==> src/rtl/pass_mon_pkg.sv <==
// Shared types and default constants for the pass monitor and its LED driver.
package pass_mon_pkg;

    localparam int DEF_NUM           = 10;
    localparam int DEF_SETTLE_CYCLES = 256;
    localparam int DEF_CNT_W         = 16;
    localparam int DEF_BLINK_W       = 24;
    localparam int STATE_W           = 2;

    // Encodings are visible on state_out, so they are fixed explicitly.
    typedef enum logic [STATE_W-1:0] {
        ST_IDLE    = 2'd0,
        ST_SETTLE  = 2'd1,
        ST_MONITOR = 2'd2,
        ST_FAIL    = 2'd3
    } state_e;

    // LED pattern per state: off, solid on, slow blink, fast blink.
    function automatic logic led_select(
        input state_e state,
        input logic   slow_bit,
        input logic   fast_bit
    );
        logic led;
        case (state)
            ST_IDLE:    led = 1'b0;
            ST_SETTLE:  led = 1'b1;
            ST_MONITOR: led = slow_bit;
            ST_FAIL:    led = fast_bit;
            default:    led = 1'b0;
        endcase
        return led;
    endfunction

endpackage

==> src/rtl/led_blinker.sv <==
// Free-running blink counter and registered LED mux driven by the monitor state.
// BLINK_W must be at least 3 so the fast-blink tap exists.
module led_blinker
    import pass_mon_pkg::*;
#(
    parameter int BLINK_W = DEF_BLINK_W
)
(
    input  logic   i_clk,
    input  logic   i_rst_n,
    input  state_e i_state,
    output logic   o_led
);

    logic [BLINK_W-1:0] r_blink;
    logic [BLINK_W-1:0] w_blink_next;
    logic               r_led;

    // The counter wraps naturally modulo 2^BLINK_W.
    assign w_blink_next = r_blink + BLINK_W'(1);

    // Advance the blink counter and register the LED from the state being entered,
    // so led_out changes on the same edge as state_out.
    always_ff @(posedge i_clk) begin
        if (!i_rst_n) begin
            r_blink <= '0;
            r_led   <= 1'b0;
        end else begin
            r_blink <= w_blink_next;
            r_led   <= led_select(i_state, w_blink_next[BLINK_W-1], w_blink_next[BLINK_W-3]);
        end
    end

    assign o_led = r_led;

endmodule

==> src/rtl/pass_monitor.sv <==
// Run-time monitor for an array of BRAM test instances: after a start request it
// ignores the pass bits for a settle window, then records any failing instance
// into sticky flags and a saturating fail-cycle counter until stopped.
module pass_monitor
    import pass_mon_pkg::*;
#(
    parameter int NUM           = DEF_NUM,
    parameter int SETTLE_CYCLES = DEF_SETTLE_CYCLES,
    parameter int CNT_W         = DEF_CNT_W,
    parameter int BLINK_W       = DEF_BLINK_W
)
(
    input  logic             ref_clk_in,
    input  logic             reset,
    input  logic             start_in,
    input  logic             stop_in,
    input  logic [NUM-1:0]   pass_in,
    output logic             pass_all_out,
    output logic             fail_out,
    output logic [NUM-1:0]   fail_vec_out,
    output logic [CNT_W-1:0] fail_count_out,
    output logic [1:0]       state_out,
    output logic             led_out
);

    localparam int SETTLE_CW = (SETTLE_CYCLES > 1) ? $clog2(SETTLE_CYCLES) : 1;
    localparam logic [SETTLE_CW-1:0] SETTLE_LAST = SETTLE_CW'(SETTLE_CYCLES - 1);

    logic [NUM-1:0]       r_pass_q;
    state_e               r_state;
    logic [SETTLE_CW-1:0] r_settle_cnt;
    logic                 r_fail;
    logic [NUM-1:0]       r_fail_vec;
    logic [CNT_W-1:0]     r_fail_cnt;
    logic                 r_pass_all;

    state_e               w_state_next;
    logic [SETTLE_CW-1:0] w_settle_cnt_next;
    logic                 w_fail_next;
    logic [NUM-1:0]       w_fail_vec_next;
    logic [CNT_W-1:0]     w_fail_cnt_next;
    logic [CNT_W-1:0]     w_fail_cnt_inc;
    logic                 w_any_zero;

    assign w_any_zero     = ~&r_pass_q;
    assign w_fail_cnt_inc = (r_fail_cnt == '1) ? r_fail_cnt : r_fail_cnt + CNT_W'(1);

    // Single input stage for the pass bits; all evaluation uses the registered copy.
    // NOTE: sequential state uses non-blocking assignments so every register samples
    // pre-edge values and simulation order cannot change the result.
    always_ff @(posedge ref_clk_in) begin
        if (!reset) begin
            r_pass_q <= '0;
        end else begin
            r_pass_q <= pass_in;
        end
    end

    // FSM state register.
    always_ff @(posedge ref_clk_in) begin
        if (!reset) begin
            r_state <= ST_IDLE;
        end else begin
            r_state <= w_state_next;
        end
    end

    // Next-state and next-datapath logic; stop always wins over start and over
    // recording a failure on the same cycle.
    // NOTE: every signal driven here gets a default first so no path leaves it
    // unassigned, which would otherwise infer a latch.
    always_comb begin
        w_state_next      = r_state;
        w_settle_cnt_next = r_settle_cnt;
        w_fail_next       = r_fail;
        w_fail_vec_next   = r_fail_vec;
        w_fail_cnt_next   = r_fail_cnt;

        case (r_state)
            ST_IDLE: begin
                if (start_in && !stop_in) begin
                    w_state_next      = ST_SETTLE;
                    w_settle_cnt_next = '0;
                    w_fail_next       = 1'b0;
                    w_fail_vec_next   = '0;
                    w_fail_cnt_next   = '0;
                end
            end
            ST_SETTLE: begin
                if (stop_in) begin
                    w_state_next = ST_IDLE;
                end else if (r_settle_cnt == SETTLE_LAST) begin
                    w_state_next = ST_MONITOR;
                end else begin
                    w_settle_cnt_next = r_settle_cnt + SETTLE_CW'(1);
                end
            end
            ST_MONITOR: begin
                if (stop_in) begin
                    w_state_next = ST_IDLE;
                end else if (w_any_zero) begin
                    w_state_next    = ST_FAIL;
                    w_fail_next     = 1'b1;
                    w_fail_vec_next = r_fail_vec | ~r_pass_q;
                    w_fail_cnt_next = w_fail_cnt_inc;
                end
            end
            ST_FAIL: begin
                if (stop_in) begin
                    w_state_next = ST_IDLE;
                end else if (w_any_zero) begin
                    w_fail_vec_next = r_fail_vec | ~r_pass_q;
                    w_fail_cnt_next = w_fail_cnt_inc;
                end
            end
            default: begin
                w_state_next = ST_IDLE;
            end
        endcase
    end

    // Registered datapath and status outputs; pass_all follows the state being entered
    // so it lines up with state_out.
    always_ff @(posedge ref_clk_in) begin
        if (!reset) begin
            r_settle_cnt <= '0;
            r_fail       <= 1'b0;
            r_fail_vec   <= '0;
            r_fail_cnt   <= '0;
            r_pass_all   <= 1'b0;
        end else begin
            r_settle_cnt <= w_settle_cnt_next;
            r_fail       <= w_fail_next;
            r_fail_vec   <= w_fail_vec_next;
            r_fail_cnt   <= w_fail_cnt_next;
            r_pass_all   <= (w_state_next == ST_MONITOR);
        end
    end

    led_blinker #(
        .BLINK_W (BLINK_W)
    ) u_led_blinker (
        .i_clk   (ref_clk_in),
        .i_rst_n (reset),
        .i_state (w_state_next),
        .o_led   (led_out)
    );

    assign pass_all_out   = r_pass_all;
    assign fail_out       = r_fail;
    assign fail_vec_out   = r_fail_vec;
    assign fail_count_out = r_fail_cnt;
    assign state_out      = r_state;

endmodule

==> config.mk <==
export PLATFORM = asap7
export DESIGN_NAME = pass_monitor
export DESIGN_NICKNAME = d
export VERILOG_FILES = /design/src/rtl/pass_mon_pkg.sv /design/src/rtl/led_blinker.sv /design/src/rtl/pass_monitor.sv
export SDC_FILE = /design/constraint.sdc
export NUM_CORES = 1
export LEC_CHECK = 0
export BUFFER_PORTS_ARGS = -buffer_cell BUFx2_ASAP7_75t_R
export CORE_ASPECT_RATIO = 0.8
export CORE_MARGIN = 2
export CORE_UTILIZATION = 26
export CORNER = BC
export CTS_CLUSTER_SIZE = 24
export DETAILED_ROUTE_END_ITERATION = 6
export PLACE_DENSITY_LB_ADDON = 0.2
export SYNTH_ARGS = -nofsm -noshare
export SYNTH_HDL_FRONTEND = slang
export SYNTH_HIERARCHICAL = 1
export SYNTH_MINIMUM_KEEP_SIZE = 0
export SYNTH_SLANG_ARGS = --single-unit
==> constraint.sdc <==
# times in ps, capacitances in fF
create_clock -name ref_clk_in -period 280 [get_ports ref_clk_in]
set_input_delay 28 -clock ref_clk_in [delete_from_list [all_inputs] [get_ports ref_clk_in]]
set_output_delay 28 -clock ref_clk_in [all_outputs]
set_load 1 [all_outputs]
==> asap7_excerpts/config.mk <==
# Excerpt of asap7/config.mk
# The design's config.mk overrides what is set with ?=.
export DONT_USE_CELLS          = *x1p*_ASAP7* *xp*_ASAP7*
export DONT_USE_CELLS          += SDF* ICG*
export IO_PLACER_H             ?= M4
export IO_PLACER_V             ?= M5
export MIN_ROUTING_LAYER       ?= M2
export MIN_CLK_ROUTING_LAYER   ?= M4
export MAX_ROUTING_LAYER       ?= M7
==> asap7_excerpts/tech.lef <==
# Excerpt of asap7/lef/asap7_tech_1x_201209.lef
LAYER M1
  TYPE ROUTING ;
  DIRECTION VERTICAL ;
  PITCH 0.036 ;
  WIDTH 0.018 ;
END M1
LAYER M2
  TYPE ROUTING ;
  DIRECTION HORIZONTAL ;
  WIDTH 0.018 ;
  PITCH 0.045 0.036 ;
END M2
LAYER M3
  TYPE ROUTING ;
  DIRECTION VERTICAL ;
  PITCH 0.036 ;
  WIDTH 0.018 ;
END M3
LAYER M4
  TYPE ROUTING ;
  DIRECTION HORIZONTAL ;
  PITCH 0.048 ;
  WIDTH 0.024 ;
END M4
LAYER M5
  TYPE ROUTING ;
  DIRECTION VERTICAL ;
  PITCH 0.048 ;
  WIDTH 0.024 ;
END M5
LAYER M6
  TYPE ROUTING ;
  DIRECTION HORIZONTAL ;
  PITCH 0.064 ;
  WIDTH 0.032 ;
END M6
LAYER M7
  TYPE ROUTING ;
  DIRECTION VERTICAL ;
  PITCH 0.064 ;
  WIDTH 0.032 ;
  TYPE ROUTING ;
  DIRECTION VERTICAL ;
END M7
# Excerpt of asap7/lef/asap7sc7p5t_28_R_1x_220121a.lef
SITE asap7sc7p5t
  CLASS CORE ;
  SIZE 0.054 BY 0.270 ;
END asap7sc7p5t
==> asap7_excerpts/setRC.tcl <==
# Excerpt of asap7/setRC.tcl
# kohm/um and fF/um, for estimates until the routed wires are extracted.
set_layer_rc -layer M2 -resistance 4.62311E-02 -capacitance 1.84542E-01
set_layer_rc -layer M3 -resistance 3.63251E-02 -capacitance 1.53955E-01
set_layer_rc -layer M4 -resistance 2.03083E-02 -capacitance 1.89434E-01
set_layer_rc -layer M5 -resistance 1.93005E-02 -capacitance 1.71593E-01
set_layer_rc -layer M6 -resistance 1.18619E-02 -capacitance 1.76146E-01
set_layer_rc -layer M7 -resistance 1.25311E-02 -capacitance 1.47030E-01
set_wire_rc -signal -resistance 3.23151E-02 -capacitance 1.73323E-01
set_wire_rc -clock -resistance 5.13971E-02 -capacitance 1.44549E-01
==> asap7_excerpts/cells.lib <==
/* Excerpt of the cell library that the flow read, with its values unchanged. Cells: for some kinds
   of gate, the type with the most total area after synthesis of run 1. Some cells of the worst
   setup path after layout of run 1 are included. Some of that path's arcs have their delay table,
   with only the index points near the path's slews and loads. Where several tables fit an arc's
   edges, the slowest sets its delay; tables that set no delay on this path are left out. Further
   tables are examples, with their first few index points only. All files have the units and
   conditions of the first. Other cells, attributes and tables are omitted. */
/* asap7/lib/NLDM/asap7sc7p5t_AO_RVT_FF_nldm_211120.lib.gz */
library (asap7sc7p5t_AO_RVT_FF_nldm_211120) {
  delay_model : table_lookup;
  capacitive_load_unit (1,ff);
  leakage_power_unit : "1pW";
  time_unit : "1ps";
  voltage_unit : "1V";
  nom_temperature : 0;
  nom_voltage : 0.77;
  operating_conditions (PVT_0P77V_0C) {
    process : 1;
    temperature : 0;
    voltage : 0.77;
  }
  lu_table_template (delay_template_7x7_x1) {
    variable_1 : input_net_transition;
    variable_2 : total_output_net_capacitance;
  }
  cell (AO32x1_ASAP7_75t_R) {
    area : 0.11664;
    pin (Y) {
      direction : output;
      function : "(A1 * A2 * A3) + (B1 * B2)";
      timing () {
        related_pin : "B2";
        timing_sense : positive_unate;
        timing_type : combinational;
        when : "(A1 * A2 * !A3 * B1)";
        cell_rise (delay_template_7x7_x1) {
          index_1 ("5, 10");
          index_2 ("0.72, 1.44");
          values ( \
            "16.6578, 19.4343", \
            "17.5846, 20.3581" \
          );
        }
      }
    }
    pin (A1) {
      direction : input;
      capacitance : 0.555933;
    }
    pin (A2) {
      direction : input;
      capacitance : 0.469737;
    }
    pin (A3) {
      direction : input;
      capacitance : 0.517448;
    }
    pin (B1) {
      direction : input;
      capacitance : 0.485909;
    }
    pin (B2) {
      direction : input;
      capacitance : 0.443089;
    }
  }
}
/* asap7/lib/NLDM/asap7sc7p5t_INVBUF_RVT_FF_nldm_220122.lib.gz */
library (asap7sc7p5t_INVBUF_RVT_FF_nldm_211120) {
  cell (INVx1_ASAP7_75t_R) {
    area : 0.04374;
    leakage_power () {
      value : 32.6162;
    }
    pin (Y) {
      direction : output;
      function : "!A";
    }
    pin (A) {
      direction : input;
      capacitance : 0.683716;
    }
  }
}
/* asap7/lib/NLDM/asap7sc7p5t_SIMPLE_RVT_FF_nldm_211120.lib.gz */
library (asap7sc7p5t_SIMPLE_RVT_FF_nldm_250407) {
  lu_table_template (delay_template_7x7) {
    variable_1 : input_net_transition;
    variable_2 : total_output_net_capacitance;
  }
  power_lut_template (power_template_7x7) {
    variable_1 : input_transition_time;
    variable_2 : total_output_net_capacitance;
  }
  cell (AND2x2_ASAP7_75t_R) {
    area : 0.08748;
    cell_leakage_power : 91.3895;
    leakage_power () {
      value : 91.3895;
    }
    pin (Y) {
      direction : output;
      function : "(A * B)";
      internal_power () {
        related_pin : "B";
        rise_power (power_template_7x7) {
          index_1 ("5, 10, 20");
          index_2 ("1.44, 2.88, 5.76");
          values ( \
            "0.577474, 0.596758, 0.615319", \
            "0.568742, 0.585598, 0.606037", \
            "0.557753, 0.568179, 0.590072" \
          );
        }
      }
    }
    pin (A) {
      direction : input;
      capacitance : 0.565527;
    }
    pin (B) {
      direction : input;
      capacitance : 0.577011;
    }
  }
  cell (OR3x1_ASAP7_75t_R) {
    area : 0.08748;
    cell_leakage_power : 72.8067;
    leakage_power () {
      value : 72.8067;
    }
    pin (Y) {
      direction : output;
      function : "(A) + (B) + (C)";
    }
    pin (A) {
      direction : input;
      capacitance : 0.653695;
    }
    pin (B) {
      direction : input;
      capacitance : 0.613187;
    }
    pin (C) {
      direction : input;
      capacitance : 0.646268;
    }
  }
  cell (OR5x1_ASAP7_75t_R) {
    area : 0.11664;
    pin (Y) {
      direction : output;
      function : "(A) + (B) + (C) + (D) + (E)";
      timing () {
        related_pin : "C";
        timing_sense : positive_unate;
        timing_type : combinational;
        cell_fall (delay_template_7x7) {
          index_1 ("40, 80");
          index_2 ("0.72, 1.44, 2.88");
          values ( \
            "35.7405, 38.9704, 44.1566", \
            "40.6715, 43.9765, 49.3429" \
          );
        }
      }
    }
    pin (A) {
      direction : input;
      capacitance : 0.56734;
    }
    pin (B) {
      direction : input;
      capacitance : 0.522478;
    }
    pin (C) {
      direction : input;
      capacitance : 0.520474;
    }
    pin (D) {
      direction : input;
      capacitance : 0.52088;
    }
    pin (E) {
      direction : input;
      capacitance : 0.561649;
    }
  }
  cell (XOR2x2_ASAP7_75t_R) {
    area : 0.16038;
    pin (Y) {
      direction : output;
      function : "(A * !B) + (!A * B)";
      timing () {
        related_pin : "B";
        timing_sense : non_unate;
        timing_type : combinational;
        cell_rise (delay_template_7x7) {
          index_1 ("5, 10, 20");
          index_2 ("1.44, 2.88");
          values ( \
            "23.7563, 26.3745", \
            "25.3921, 28.0178", \
            "28.3523, 30.9757" \
          );
        }
      }
    }
    pin (A) {
      direction : input;
      capacitance : 0.995826;
    }
    pin (B) {
      direction : input;
      capacitance : 1.08174;
    }
  }
}
/* asap7/lib/NLDM/asap7sc7p5t_SEQ_RVT_FF_nldm_220123.lib */
library (asap7sc7p5t_SEQ_RVT_FF_nldm_220123) {
  lu_table_template (delay_template_7x7) {
    variable_1 : input_net_transition;
    variable_2 : total_output_net_capacitance;
  }
  power_lut_template (passive_power_template_7x1) {
    variable_1 : input_transition_time;
  }
  cell (DFFHQNx1_ASAP7_75t_R) {
    area : 0.2916;
    leakage_power () {
      value : 150.698;
    }
    pin (QN) {
      direction : output;
      function : "IQN";
      timing () {
        related_pin : "CLK";
        timing_sense : non_unate;
        timing_type : rising_edge;
        cell_fall (delay_template_7x7) {
          index_1 ("10, 20, 40");
          index_2 ("2.88, 5.76");
          values ( \
            "43.095, 51.954", \
            "45.8049, 54.6668", \
            "49.7248, 58.5865" \
          );
        }
      }
    }
    pin (CLK) {
      direction : input;
      capacitance : 0.52201;
      internal_power () {
        when : "(!D * !QN)";
        fall_power (passive_power_template_7x1) {
          index_1 ("5, 10");
          values ( \
            "0.729938, 0.724046" \
          );
        }
      }
    }
    pin (D) {
      direction : input;
      capacitance : 0.62135;
    }
    ff (IQN,IQNN) {
      clocked_on : "CLK";
      next_state : "!D";
    }
  }
}
Cells and area after synthesis of run 1, for the excerpt's cell types
{"lib_cell": "DFFHQNx1", "n": 73, "total_area_um2": 21.287}
{"lib_cell": "AND2x2", "n": 40, "total_area_um2": 3.499}
{"lib_cell": "OR3x1", "n": 25, "total_area_um2": 2.187}
{"lib_cell": "INVx1", "n": 48, "total_area_um2": 2.100}
{"lib_cell": "AO32x1", "n": 10, "total_area_um2": 1.166}
{"lib_cell": "OR5x1", "n": 7, "total_area_um2": 0.816}
{"lib_cell": "XOR2x2", "n": 5, "total_area_um2": 0.802}
{"lib_cell": "types not in the excerpt (27)", "n": 181, "total_area_um2": 17.977}
{"lib_cell": "all cells", "n": 389, "total_area_um2": 49.834}

Worst setup path after layout of run 1, arc by arc
Loads are pin plus wire capacitance. Wire resistance can move a delay away from a plain table lookup.
{"block": "layout_path_start", "kind": "register -> register", "launch_clk_at_ps": 47.8}
{"lib_cell": "DFFHQNx1", "pins": "CLK->QN", "edge_in_out": "rise->fall", "wire_delay_in_ps": 0.0, "in_slew_ps": 18.2, "output_load_fF": 4.40, "arc_delay_ps": 49.9, "out_arrival_ps": 97.7}
{"lib_cell": "OR5x1", "pins": "A->Y", "edge_in_out": "fall->fall", "wire_delay_in_ps": 0.2, "in_slew_ps": 33.4, "output_load_fF": 6.33, "arc_delay_ps": 49.5, "out_arrival_ps": 147.5}
{"lib_cell": "OR3x1", "pins": "A->Y", "edge_in_out": "fall->fall", "wire_delay_in_ps": 0.9, "in_slew_ps": 41.3, "output_load_fF": 9.62, "arc_delay_ps": 49.4, "out_arrival_ps": 197.7}
{"lib_cell": "OR5x1", "pins": "C->Y", "edge_in_out": "fall->fall", "wire_delay_in_ps": 1.8, "in_slew_ps": 55.7, "output_load_fF": 1.92, "arc_delay_ps": 42.6, "out_arrival_ps": 242.1}
{"lib_cell": "XOR2x2", "pins": "B->Y", "edge_in_out": "fall->rise", "wire_delay_in_ps": 0.1, "in_slew_ps": 18.8, "output_load_fF": 1.13, "arc_delay_ps": 27.4, "out_arrival_ps": 269.6}
{"lib_cell": "AO32x1", "pins": "B2->Y", "edge_in_out": "rise->rise", "wire_delay_in_ps": 0.1, "in_slew_ps": 8.0, "output_load_fF": 0.68, "arc_delay_ps": 17.0, "out_arrival_ps": 286.7}
{"block": "layout_path_end", "arrival_time_ps": 286.8, "required_ps": 319.7, "path_slack_ps": 33.0}

==> results of run 1 <==
-- worst register-to-register path, stage delays in order (launching register included) --
cell and delay (ps):
DFFHQNx1 50, OR5x1 50, OR3x1 50, OR5x1 44, XOR2x2 28, AO32x1 17
-- metrics by stage --
step,area [um2],hold slack [ps]
after floorplan,49.8,30.2
after global placement,54.4,36.3
after detailed placement,54.4,36.4
after CTS,57.6,1.66
after global routing,57.8,-0.137
final,57.8,2.19
-- cell usage after synthesis (all sizes together) --
library cell,n,area share
AND5,6,0.014
OA31,3,0.013
OR3,30,0.055
NOR2,12,0.021
NAND2,16,0.028
AND4,5,0.010
OR2,11,0.020
AND3,36,0.063
DFFHQN,73,0.43
AO32,10,0.023
NOR3,1,0.0032
AO21,16,0.028
AOI21,2,0.0047
AO22,3,0.0088
OA21,16,0.033
OR4,13,0.027
XNOR2,1,0.0032
OR5,7,0.016
XOR2,5,0.016
AND2,40,0.070
INV,49,0.043
OA211,8,0.019
OAI21,6,0.014
BUF,20,0.037
-- cell type report --
cell class / instances / area share
inverter: 49 / 0.0374
tap: 90 / 0.0454
sequential: 73 / 0.369
multi-input combinational: 247 / 0.425
timing repair buffer: 62 / 0.0808
clock buffer: 15 / 0.0412
clock inverter: 1 / 0.00126
-- cells by family after synthesis --
kind of cell / count (synthesis) / share of synthesized area
AO/OA/AOI/OAI: 64 / 0.144
buffers and inverters: 69 / 0.0799
XOR/XNOR: 6 / 0.0193
AND/OR/NAND/NOR: 177 / 0.330
flip-flops: 73 / 0.427
-- path summary, 6_finish.rpt --
check	from	to	slack [ps]	cells past startpoint
worst max register to register	u_led_blinker/r_blink[0]	u_led_blinker/o_led	33	5
worst min-delay path	pass_in[2]	r_pass_q[2]	2	3
worst min register to register	r_settle_cnt[7]	r_settle_cnt[7]	36	1
worst max-delay path	u_led_blinker/r_blink[0]	u_led_blinker/o_led	33	5
-- power groups by stage --
stage | logic, uW | registers [uW] | clock network [uW]
4_1_cts | 66.0 | 407 | 375
3_3_place_gp | 63.0 | 421 | 0
3_5_place_dp | 62.7 | 421 | 0
2_1_floorplan | 49.6 | 420 | 0
5_1_grt | 69.4 | 406 | 389
6_report | 65.6 | 406 | 371
-- metal layers --
| metal | vias to the layer above | part of all wire | routed length, um |
|---|---|---|---|
| M1 | 1447 | - | - |
| M2 | 1907 | 0.49 | 494 |
| M3 | 108 | 0.43 | 433 |
| M4 | 38 | 0.040 | 41 |
| M5 | 0 | 0.045 | 46 |
| M6 | 0 | 0 | 0 |
| M7 | - | 0 | 0 |
-- what timing repair did --
action	CTS	global route
hold endpoints to repair	10	2
hold buffers	10	2
setup buffers	0	0
gates resized for setup	0	0
-- sequential cells by signal, summed over array words and instances (netlist names) --
name                   count
u_led_blinker/o_led        1
pass_all_out               1
fail_count_out            16
u_led_blinker/r_blink     24
r_pass_q                  10
fail_vec_out              10
r_settle_cnt               8
fail_out                   1
state_out                  2
==> run summary, run 1 <==
=================================================================================================
Cells along the critical path                                                        OR5x1, OR3x1, OR5x1, XOR2x2, AO32x1
Synthesized Nets                                                                              403
Area taken by multi-input logic gates                                                    24.6 um2
Number of H-tree branching levels                                                               3
Sw Share                                                                                    0.219
Largest net degree at the start of global routing                                              60
Cells after synthesis                                                                         389
Number of warnings issued by yosys                                                             33
TritonCTS Buffers                                                                               9
Max rail drop VDD                                                                         2.93 mV
Data required time at the worst endpoint                                                   320 ps
Slew Limit Headroom                                                                         0.739
Total global-route track usage                                                             0.0387
Total of endpoints with negative setup slack in the final report                                0
Post-route worst setup slack                                                              33.0 ps
Detailed Route WL                                                                         1020 um
Final period util                                                                           0.882
End-of-flow core utilization                                                                0.309
Part of the power in the clock network                                                      0.440
Worst Tran Pin Value                                                                      83.4 ps
Mean instance size in the synthesized netlist                                           0.128 um2
Post-route ant nets                                                                             0
Last weighted congestion value of the routability-driven placer                             0.525
Run status                                                                           finished, final reports clean
Die boundary width                                                                        19.5 um
Non-filler cells in the finished layout                                                       537
Clock-pin slew of the registers on the worst-case setup and hold paths                      18 ps
M3 usage                                                                                   0.0685
Highest-count cells in the layout ignoring fill and taps                             73 x DFFHQNx1, 56 x BUFx2, 48 x INVx1
GR peak layer                                                                                  M2
Part of the power in registers                                                              0.482
Area added between synthesis and finish                                                     15.9%
Overall power                                                                              843 uW
M4 Usage GRT                                                                              0.00986
Dpl hpwl                                                                                   737 um
Chip height                                                                               16.4 um
Worst path most repeated cell                                                               OR5x1
Net switching component of the power                                                       185 uW
Number of design-rule violations left by the first detailed-router iteration                   70
Vias/cell                                                                                    6.52
Period minus WS final                                                                      247 ps
Netlist area before placement                                                            49.8 um2
Number of max-cap violations                                                                    0
Antenna fix cells                                                                               0
Sink Count                                                                                     73
Count of buffers inserted at the top-level ports                                               44
Number of distinct library cell variants in the gate-level netlist after synthesis             34
Critical path type                                                                        reg2reg
Clock tree root buffer cell                                                                 BUFx4
Critical path fanouts, max                                                                     11
Buffers from clock root to sink, at most                                                        2
Sequential cell area fraction in the yosys report                                           0.427
Die outline area                                                                          319 um2
Sequential cell area                                                                     21.3 um2
Register bit total from synthesis                                                              73
Avg WL per Cell                                                                           1.89 um
Largest clock skew in the final design                                                    2.96 ps
First-pass GRT wire length                                                                1600 um
GRT overflow                                                                                    0
Buffers & Inverters on Critical Path                                                            0
Tightest Hold Check Type                                                                   in2reg
Overall via count from detail_route                                                          3500
Leak                                                                                    0.0372 uW
DRC violations left                                                                             0
Proportion of power drawn by combinational gates                                            0.078
TritonCTS clock tree                                                                         done
Number of standard-cell rows in the floorplan                                                  45
Final #Nets                                                                                   456
Leading cell type in the layout, fill and taps excluded                                  DFFHQNx1
Post-placement cell count                                                                     509
Fillcell total                                                                                876
Setup slack after placement                                                               31.5 ps
DR pass1 iterations                                                                             2
Sort of element at the start of the critical path                                            flop
Maximum clock frequency                                                                  4050 MHz
Setup crit end kind                                                                          flop
Initial cell density of the core                                                            0.267
Area inside the core boundary                                                             187 um2
M2 track demand over resource                                                              0.0936
Standard cell with the maximum stage delay on the critical path                          DFFHQNx1
Cell internal power dissipation                                                            658 uW
Proportion of layout cells with a drive suffix above 1                                      0.391
Final Max Tran Viols                                                                            0
I/O pin count                                                                                  45
Vias in the first global route                                                               3174
Delay of the slowest critical-path stage                                                    50 ps
Data arrival, critical path                                                                287 ps
Final hold violation count                                                                      0
RSZ-0062 raised after global routing                                                        false
Skew-Pair Late Insertion Delay                                                              48 ps
Accumulated negative setup slack                                                             0 ps
Gate family responsible for the most delay along the worst path                      simple AND/OR/NAND/NOR gates
Power density of the placed cells                                                    14600 nW/um2
=================================================================================================
No activity file was read; power rests on OpenSTA's default activity.
==> inputs of run 2 (changes only) <==
- PLACE_DENSITY_LB_ADDON: 0.2 -> default
==> run summary, run 2 (synthesized netlist as in run 1, its figures left out) <==
===========================================================================================
R2r worst-path depth                                                                      5   unchanged
Die outline area                                                                    319 um2   unchanged
Vias in the first global route                                                         3233   +1.9%
Proportion of power drawn by combinational gates                                      0.090   +0.012
Die boundary width                                                                  19.5 um   unchanged
Data arrival, critical path                                                          286 ps   about the same
Cell internal power dissipation                                                      555 uW   -16%
Post-route ant nets                                                                       0   unchanged
Overall via count from detail_route                                                    3515   +0.43%
Area inside the core boundary                                                       187 um2   unchanged
Net switching component of the power                                                 181 uW   -2.0%
Highest-count cells in the layout ignoring fill and taps                       73 x DFFHQNx1, 61 x BUFx2, 48 x INVx1
Worst path most repeated cell                                                         OR5x1
Largest register by flop count                                                 u_led_blinker/r_blink
Sink Count                                                                               73   unchanged
TritonCTS Buffers                                                                         9   unchanged
Total of endpoints with negative setup slack in the final report                          0   unchanged
Power density of the placed cells                                              12900 nW/um2   -12%
Number of standard-cell rows in the floorplan                                            45   unchanged
Final period util                                                                     0.882   about the same
Data required time at the worst endpoint                                             319 ps   about the same
Chip height                                                                         16.4 um   unchanged
Avg WL per Cell                                                                     1.84 um   -2.7%
First-pass GRT wire length                                                          1590 um   -0.38%
Part of the power in the clock network                                                0.357   -0.083
Maximum clock frequency                                                            4050 MHz   about the same
Total global-route track usage                                                       0.0382   -0.000496
Slew Limit Headroom                                                                   0.743   +0.00401
Delay of the slowest critical-path stage                                              50 ps   about the same
Count of buffers inserted at the top-level ports                                         44   unchanged
I/O pin count                                                                            45   unchanged
Number of max-cap violations                                                              0   unchanged
Sw Share                                                                              0.246   +0.0270
Critical path fanouts, max                                                               11   unchanged
Area added between synthesis and finish                                               14.3%
Antenna fix cells                                                                         0   unchanged
Max rail drop VDD                                                                   3.67 mV   +25%
Skew-Pair Late Insertion Delay                                                        48 ps   about the same
Last weighted congestion value of the routability-driven placer                       0.527   +0.27%
Initial cell density of the core                                                      0.267   unchanged
DR pass1 iterations                                                                       4   +2
Final Max Tran Viols                                                                      0   unchanged
Post-route worst setup slack                                                        33.1 ps   +0.177 ps
Number of H-tree branching levels                                                         3   unchanged
Largest net degree at the start of global routing                                        50   -17%
Total of hold buffers inserted after clock tree synthesis                                10   unchanged
Clock-pin slew of the registers on the worst-case setup and hold paths                18 ps   about the same
Worst hold slack                                                                    3.53 ps   +1.33 ps
Vias/cell                                                                              6.53   +0.24%
Standard cell with the maximum stage delay on the critical path                    DFFHQNx1
Number of flip-flops under the largest register name                                     24   unchanged
Detailed Route WL                                                                    989 um   -2.6%
Setup slack after placement                                                         31.1 ps   -0.379 ps
Period minus WS final                                                                247 ps   -0.177 ps
Proportion of layout cells with a drive suffix above 1                                0.393   +0.00136
Post-CTS setup-driven buffer insertion count                                              0   unchanged
GRT overflow                                                                              0   unchanged
DRC violations left                                                                       0   unchanged
TritonCTS clock tree                                                                   done
Part of the power in registers                                                        0.553   +0.071
Critical path type                                                                  reg2reg
Accumulated negative setup slack                                                       0 ps   unchanged
Setup crit end kind                                                                    flop
Post-cts gate resize count                                                                0   unchanged
Dpl hpwl                                                                             734 um   -0.39%
Run status                                                                     finished, final reports clean
Cells along the critical path                                                  OR5x1, OR3x1, OR5x1, XOR2x2, AO32x1
RSZ-0062 raised after global routing                                                  false
Final #Nets                                                                             457   +0.22%
Final hold violation count                                                                0   unchanged
Worst Tran Pin Value                                                                82.1 ps   -1.28 ps
Clock tree root buffer cell                                                           BUFx4
Tightest Hold Check Type                                                             in2reg
Sort of element at the start of the critical path                                      flop
Buffers from clock root to sink, at most                                                  2   unchanged
Leading cell type in the layout, fill and taps excluded                            DFFHQNx1
Worst hold path stage count                                                               3   unchanged
Leak                                                                              0.0361 uW   -2.8%
Largest clock skew in the final design                                              3.47 ps   +0.511 ps
Number of design-rule violations left by the first detailed-router iteration             60   -14%
===========================================================================================
run 2: changes by cell type in the layout (fill, tap and decap cells not counted):
cell | before | now
BUFx2 | 56 | 61
BUFx4f | 3 | 0
BUFx24 | 2 | 0
BUFx3 | 5 | 3
INVx3 | 1 | 3
INVx5 | 0 | 1
run 2: worst paths after layout:
path / from / end / slack [ps]
max: u_led_blinker/r_blink[0] / u_led_blinker/o_led / 33
min: pass_in[5] / r_pass_q[5] / 4
min reg2reg: r_settle_cnt[7] / r_settle_cnt[7] / 36
max reg2reg: u_led_blinker/r_blink[0] / u_led_blinker/o_led / 33
run 2: critical path: cells and delay by family, from the launching register on:
family	cells	cell delay (ps)
simple gates	3	141
flops	1	50
xor+xnor	1	27
compound gates	1	17
run 2: routing by layer:
layer  global-route usage  up-vias  routed length (um)
M7                      0        -                   0
M5                 0.0146        0                  45
M4                 0.0149       35                  59
M6                      0        0                   0
M2                 0.0839     1878                 416
M1                      -     1449                   -
M3                 0.0728      153                 468
run 2: power by group through the flow:
stage | combinational, uW | sequential [uW] | clock [uW]
floorplan | 49.6 | 420 | 0
global placement | 61.9 | 421 | 0
detailed placement | 62.2 | 421 | 0
CTS | 65.5 | 407 | 269
global route | 70.1 | 407 | 280
finish | 66.3 | 407 | 263
run 2: layout make-up:
type                    count  area [um2]
repair buffers             63        4.71
clock inverters             4       0.321
inverters                  49        2.16
well taps                  90        2.62
flip-flops and latches     73        21.3
multi-input cells         247        24.6
clock buffers              12        1.30
fillers                   866         130
run 2: stage by stage:
stage | instance area [um2] | instances | power [uW] | utilization
2_1_floorplan | 49.8 | 389 | 470 | -
3_3_place_gp | 54.3 | 507 | 483 | 0.290
3_5_place_dp | 54.3 | 507 | 483 | 0.290
4_1_cts | 56.6 | 533 | 741 | 0.303
5_1_grt | 57.0 | 538 | 757 | 0.305
6_report | 57.0 | 538 | 736 | 0.305
==> inputs of run 3 (changes only) <==
- BUFFER_PORTS_ARGS: -buffer_cell BUFx2_ASAP7_75t_R -> -buffer_cell BUFx3_ASAP7_75t_R
==> run summary, run 3 (synthesized netlist as in run 1, its figures left out) <==
===========================================================================================
Run status                                                                     finished, final reports clean
Critical path fanouts, max                                                               13   +2
Largest clock skew in the final design                                              3.84 ps   +0.368 ps
Antenna fix cells                                                                         0   unchanged
Total global-route track usage                                                       0.0396   +0.00147
Standard cell with the maximum stage delay on the critical path                    DFFHQNx1
Overall via count from detail_route                                                    3568   +1.5%
DR pass1 iterations                                                                       3   -1
Avg WL per Cell                                                                     1.88 um   +2.5%
Clock tree root buffer cell                                                           BUFx4
Data arrival, critical path                                                          286 ps   about the same
Max rail drop VDD                                                                   4.24 mV   +15%
Cells along the critical path                                                  OR5x1, OR4x1, NOR3x1, OA31x2, AO22x2
Dpl hpwl                                                                             765 um   +4.3%
Leading cell type in the layout, fill and taps excluded                            DFFHQNx1
Final #Nets                                                                             464   +1.5%
Data required time at the worst endpoint                                             321 ps   +2 ps
Setup crit end kind                                                                    flop
Leak                                                                              0.0386 uW   +6.7%
Number of max-cap violations                                                              0   unchanged
Accumulated negative setup slack                                                       0 ps   unchanged
Final period util                                                                     0.875   -0.00641
Worst Tran Pin Value                                                                 103 ps   +20.6 ps
TritonCTS Buffers                                                                         9   unchanged
Die outline area                                                                    319 um2   unchanged
Power density of the placed cells                                              13900 nW/um2   +8.0%
Setup slack after placement                                                         33.4 ps   +2.28 ps
Post-route worst setup slack                                                        34.9 ps   +1.80 ps
Detailed Route WL                                                                   1030 um   +3.8%
Number of design-rule violations left by the first detailed-router iteration             76   +27%
Critical register-to-register path startpoint                                  fail_count_out[0]
Worst hold slack                                                                    5.75 ps   +2.22 ps
Post-cts gate resize count                                                                0   unchanged
RSZ-0062 raised after global routing                                                  false
Die boundary width                                                                  19.5 um   unchanged
Area added between synthesis and finish                                               18.2%
Count of buffers inserted at the top-level ports                                         44   unchanged
Final Max Tran Viols                                                                      0   unchanged
Period minus WS final                                                                245 ps   -1.80 ps
Delay of the slowest critical-path stage                                              49 ps   about the same
DRC violations left                                                                       0   unchanged
I/O pin count                                                                            45   unchanged
Number of H-tree branching levels                                                         3   unchanged
Chip height                                                                         16.4 um   unchanged
TritonCTS clock tree                                                                   done
First-pass GRT wire length                                                          1650 um   +3.6%
Hold path startpoint                                                                stop_in
GRT overflow                                                                              0   unchanged
Final hold violation count                                                                0   unchanged
Sort of element at the start of the critical path                                      flop
Largest register by flop count                                                 u_led_blinker/r_blink
Vias in the first global route                                                         3367   +4.1%
First element of the critical path                                             fail_count_out[0]
Highest-count cells in the layout ignoring fill and taps                       73 x DFFHQNx1, 50 x BUFx3, 48 x INVx1
Slew Limit Headroom                                                                   0.679   -0.0643
Number of flip-flops under the largest register name                                     24   unchanged
Number of standard-cell rows in the floorplan                                            45   unchanged
Critical path type                                                                  reg2reg
Skew-Pair Late Insertion Delay                                                        49 ps   about the same
Sink Count                                                                               73   unchanged
Clock-pin slew of the registers on the worst-case setup and hold paths                18 ps   about the same
Last weighted congestion value of the routability-driven placer                       0.519   -1.5%
Largest net degree at the start of global routing                                        42   -16%
Vias/cell                                                                              6.55   +0.20%
Initial cell density of the core                                                      0.267   unchanged
Proportion of layout cells with a drive suffix above 1                                0.402   +0.00934
Post-route ant nets                                                                       0   unchanged
Maximum clock frequency                                                            4080 MHz   +0.73%
Tightest Hold Check Type                                                             in2reg
Total of endpoints with negative setup slack in the final report                          0   unchanged
Buffers from clock root to sink, at most                                                  2   unchanged
Area inside the core boundary                                                       187 um2   unchanged
===========================================================================================
run 3: cell count changes in the layout (fill, tap and decap cells not counted):
cell,previous run,this run
BUFx2,61,20
BUFx6f,1,0
CKINVDCx5p33,0,1
BUFx24,0,1
BUFx4f,0,1
BUFx12,1,2
BUFx3,3,50
INVx3,3,1
run 3: cell type report:
| cell class | count | area (um2) |
|---|---|---|
| Fill cell | 864 | 128 |
| Multi-Input combinational cell | 247 | 24.6 |
| Sequential cell | 73 | 21.3 |
| Timing Repair Buffer | 70 | 5.83 |
| Tap cell | 90 | 2.62 |
| Inverter | 49 | 2.16 |
| Clock buffer | 13 | 1.94 |
| Clock inverter | 3 | 0.496 |
run 3: metal layers:
metal	wire, um	track usage	up-vias
M1	-	-	1463
M5	53	0.0193	0
M3	478	0.0746	155
M2	426	0.0879	1908
M6	0	0	0
M7	0	0	-
M4	68	0.0120	42
run 3: power breakdown:
part,switching [uW],internal (uW)
logic,31.2,39.6
clock network,156,189
registers,6.01,400
total,193,628
run 3: timing repair:
item,CTS,global route
setup buffers,0,0
hold buffers,18,2
hold endpoints to repair,10,2
run 3: final timing paths:
check             slack [ps]  cells past startpoint                end
setup / recovery          35                      5  fail_count_out[7]
hold / removal             6                      3       pass_all_out
setup reg to reg          35                      5  fail_count_out[7]
hold reg to reg           37                      1    r_settle_cnt[7]
run 3: worst max-delay path, delay by kind of cell (launching register included):
| kind | cells | cell delay, ps |
|---|---|---|
| AO/OA/AOI/OAI | 2 | 52 |
| AND/OR/NAND/NOR | 3 | 135 |
| flip-flops | 1 | 49 |
run 3: through the flow:
| step | instances | total power (uW) | instance area [um2] | util |
|---|---|---|---|---|
| finish | 545 | 822 | 58.9 | 0.315 |
| global route | 545 | 840 | 58.9 | 0.315 |
| CTS | 543 | 825 | 58.8 | 0.314 |
| detailed placement | 509 | 486 | 55.0 | 0.294 |
| global placement | 509 | 486 | 55.0 | 0.294 |
| floorplan | 389 | 470 | 49.8 | - |
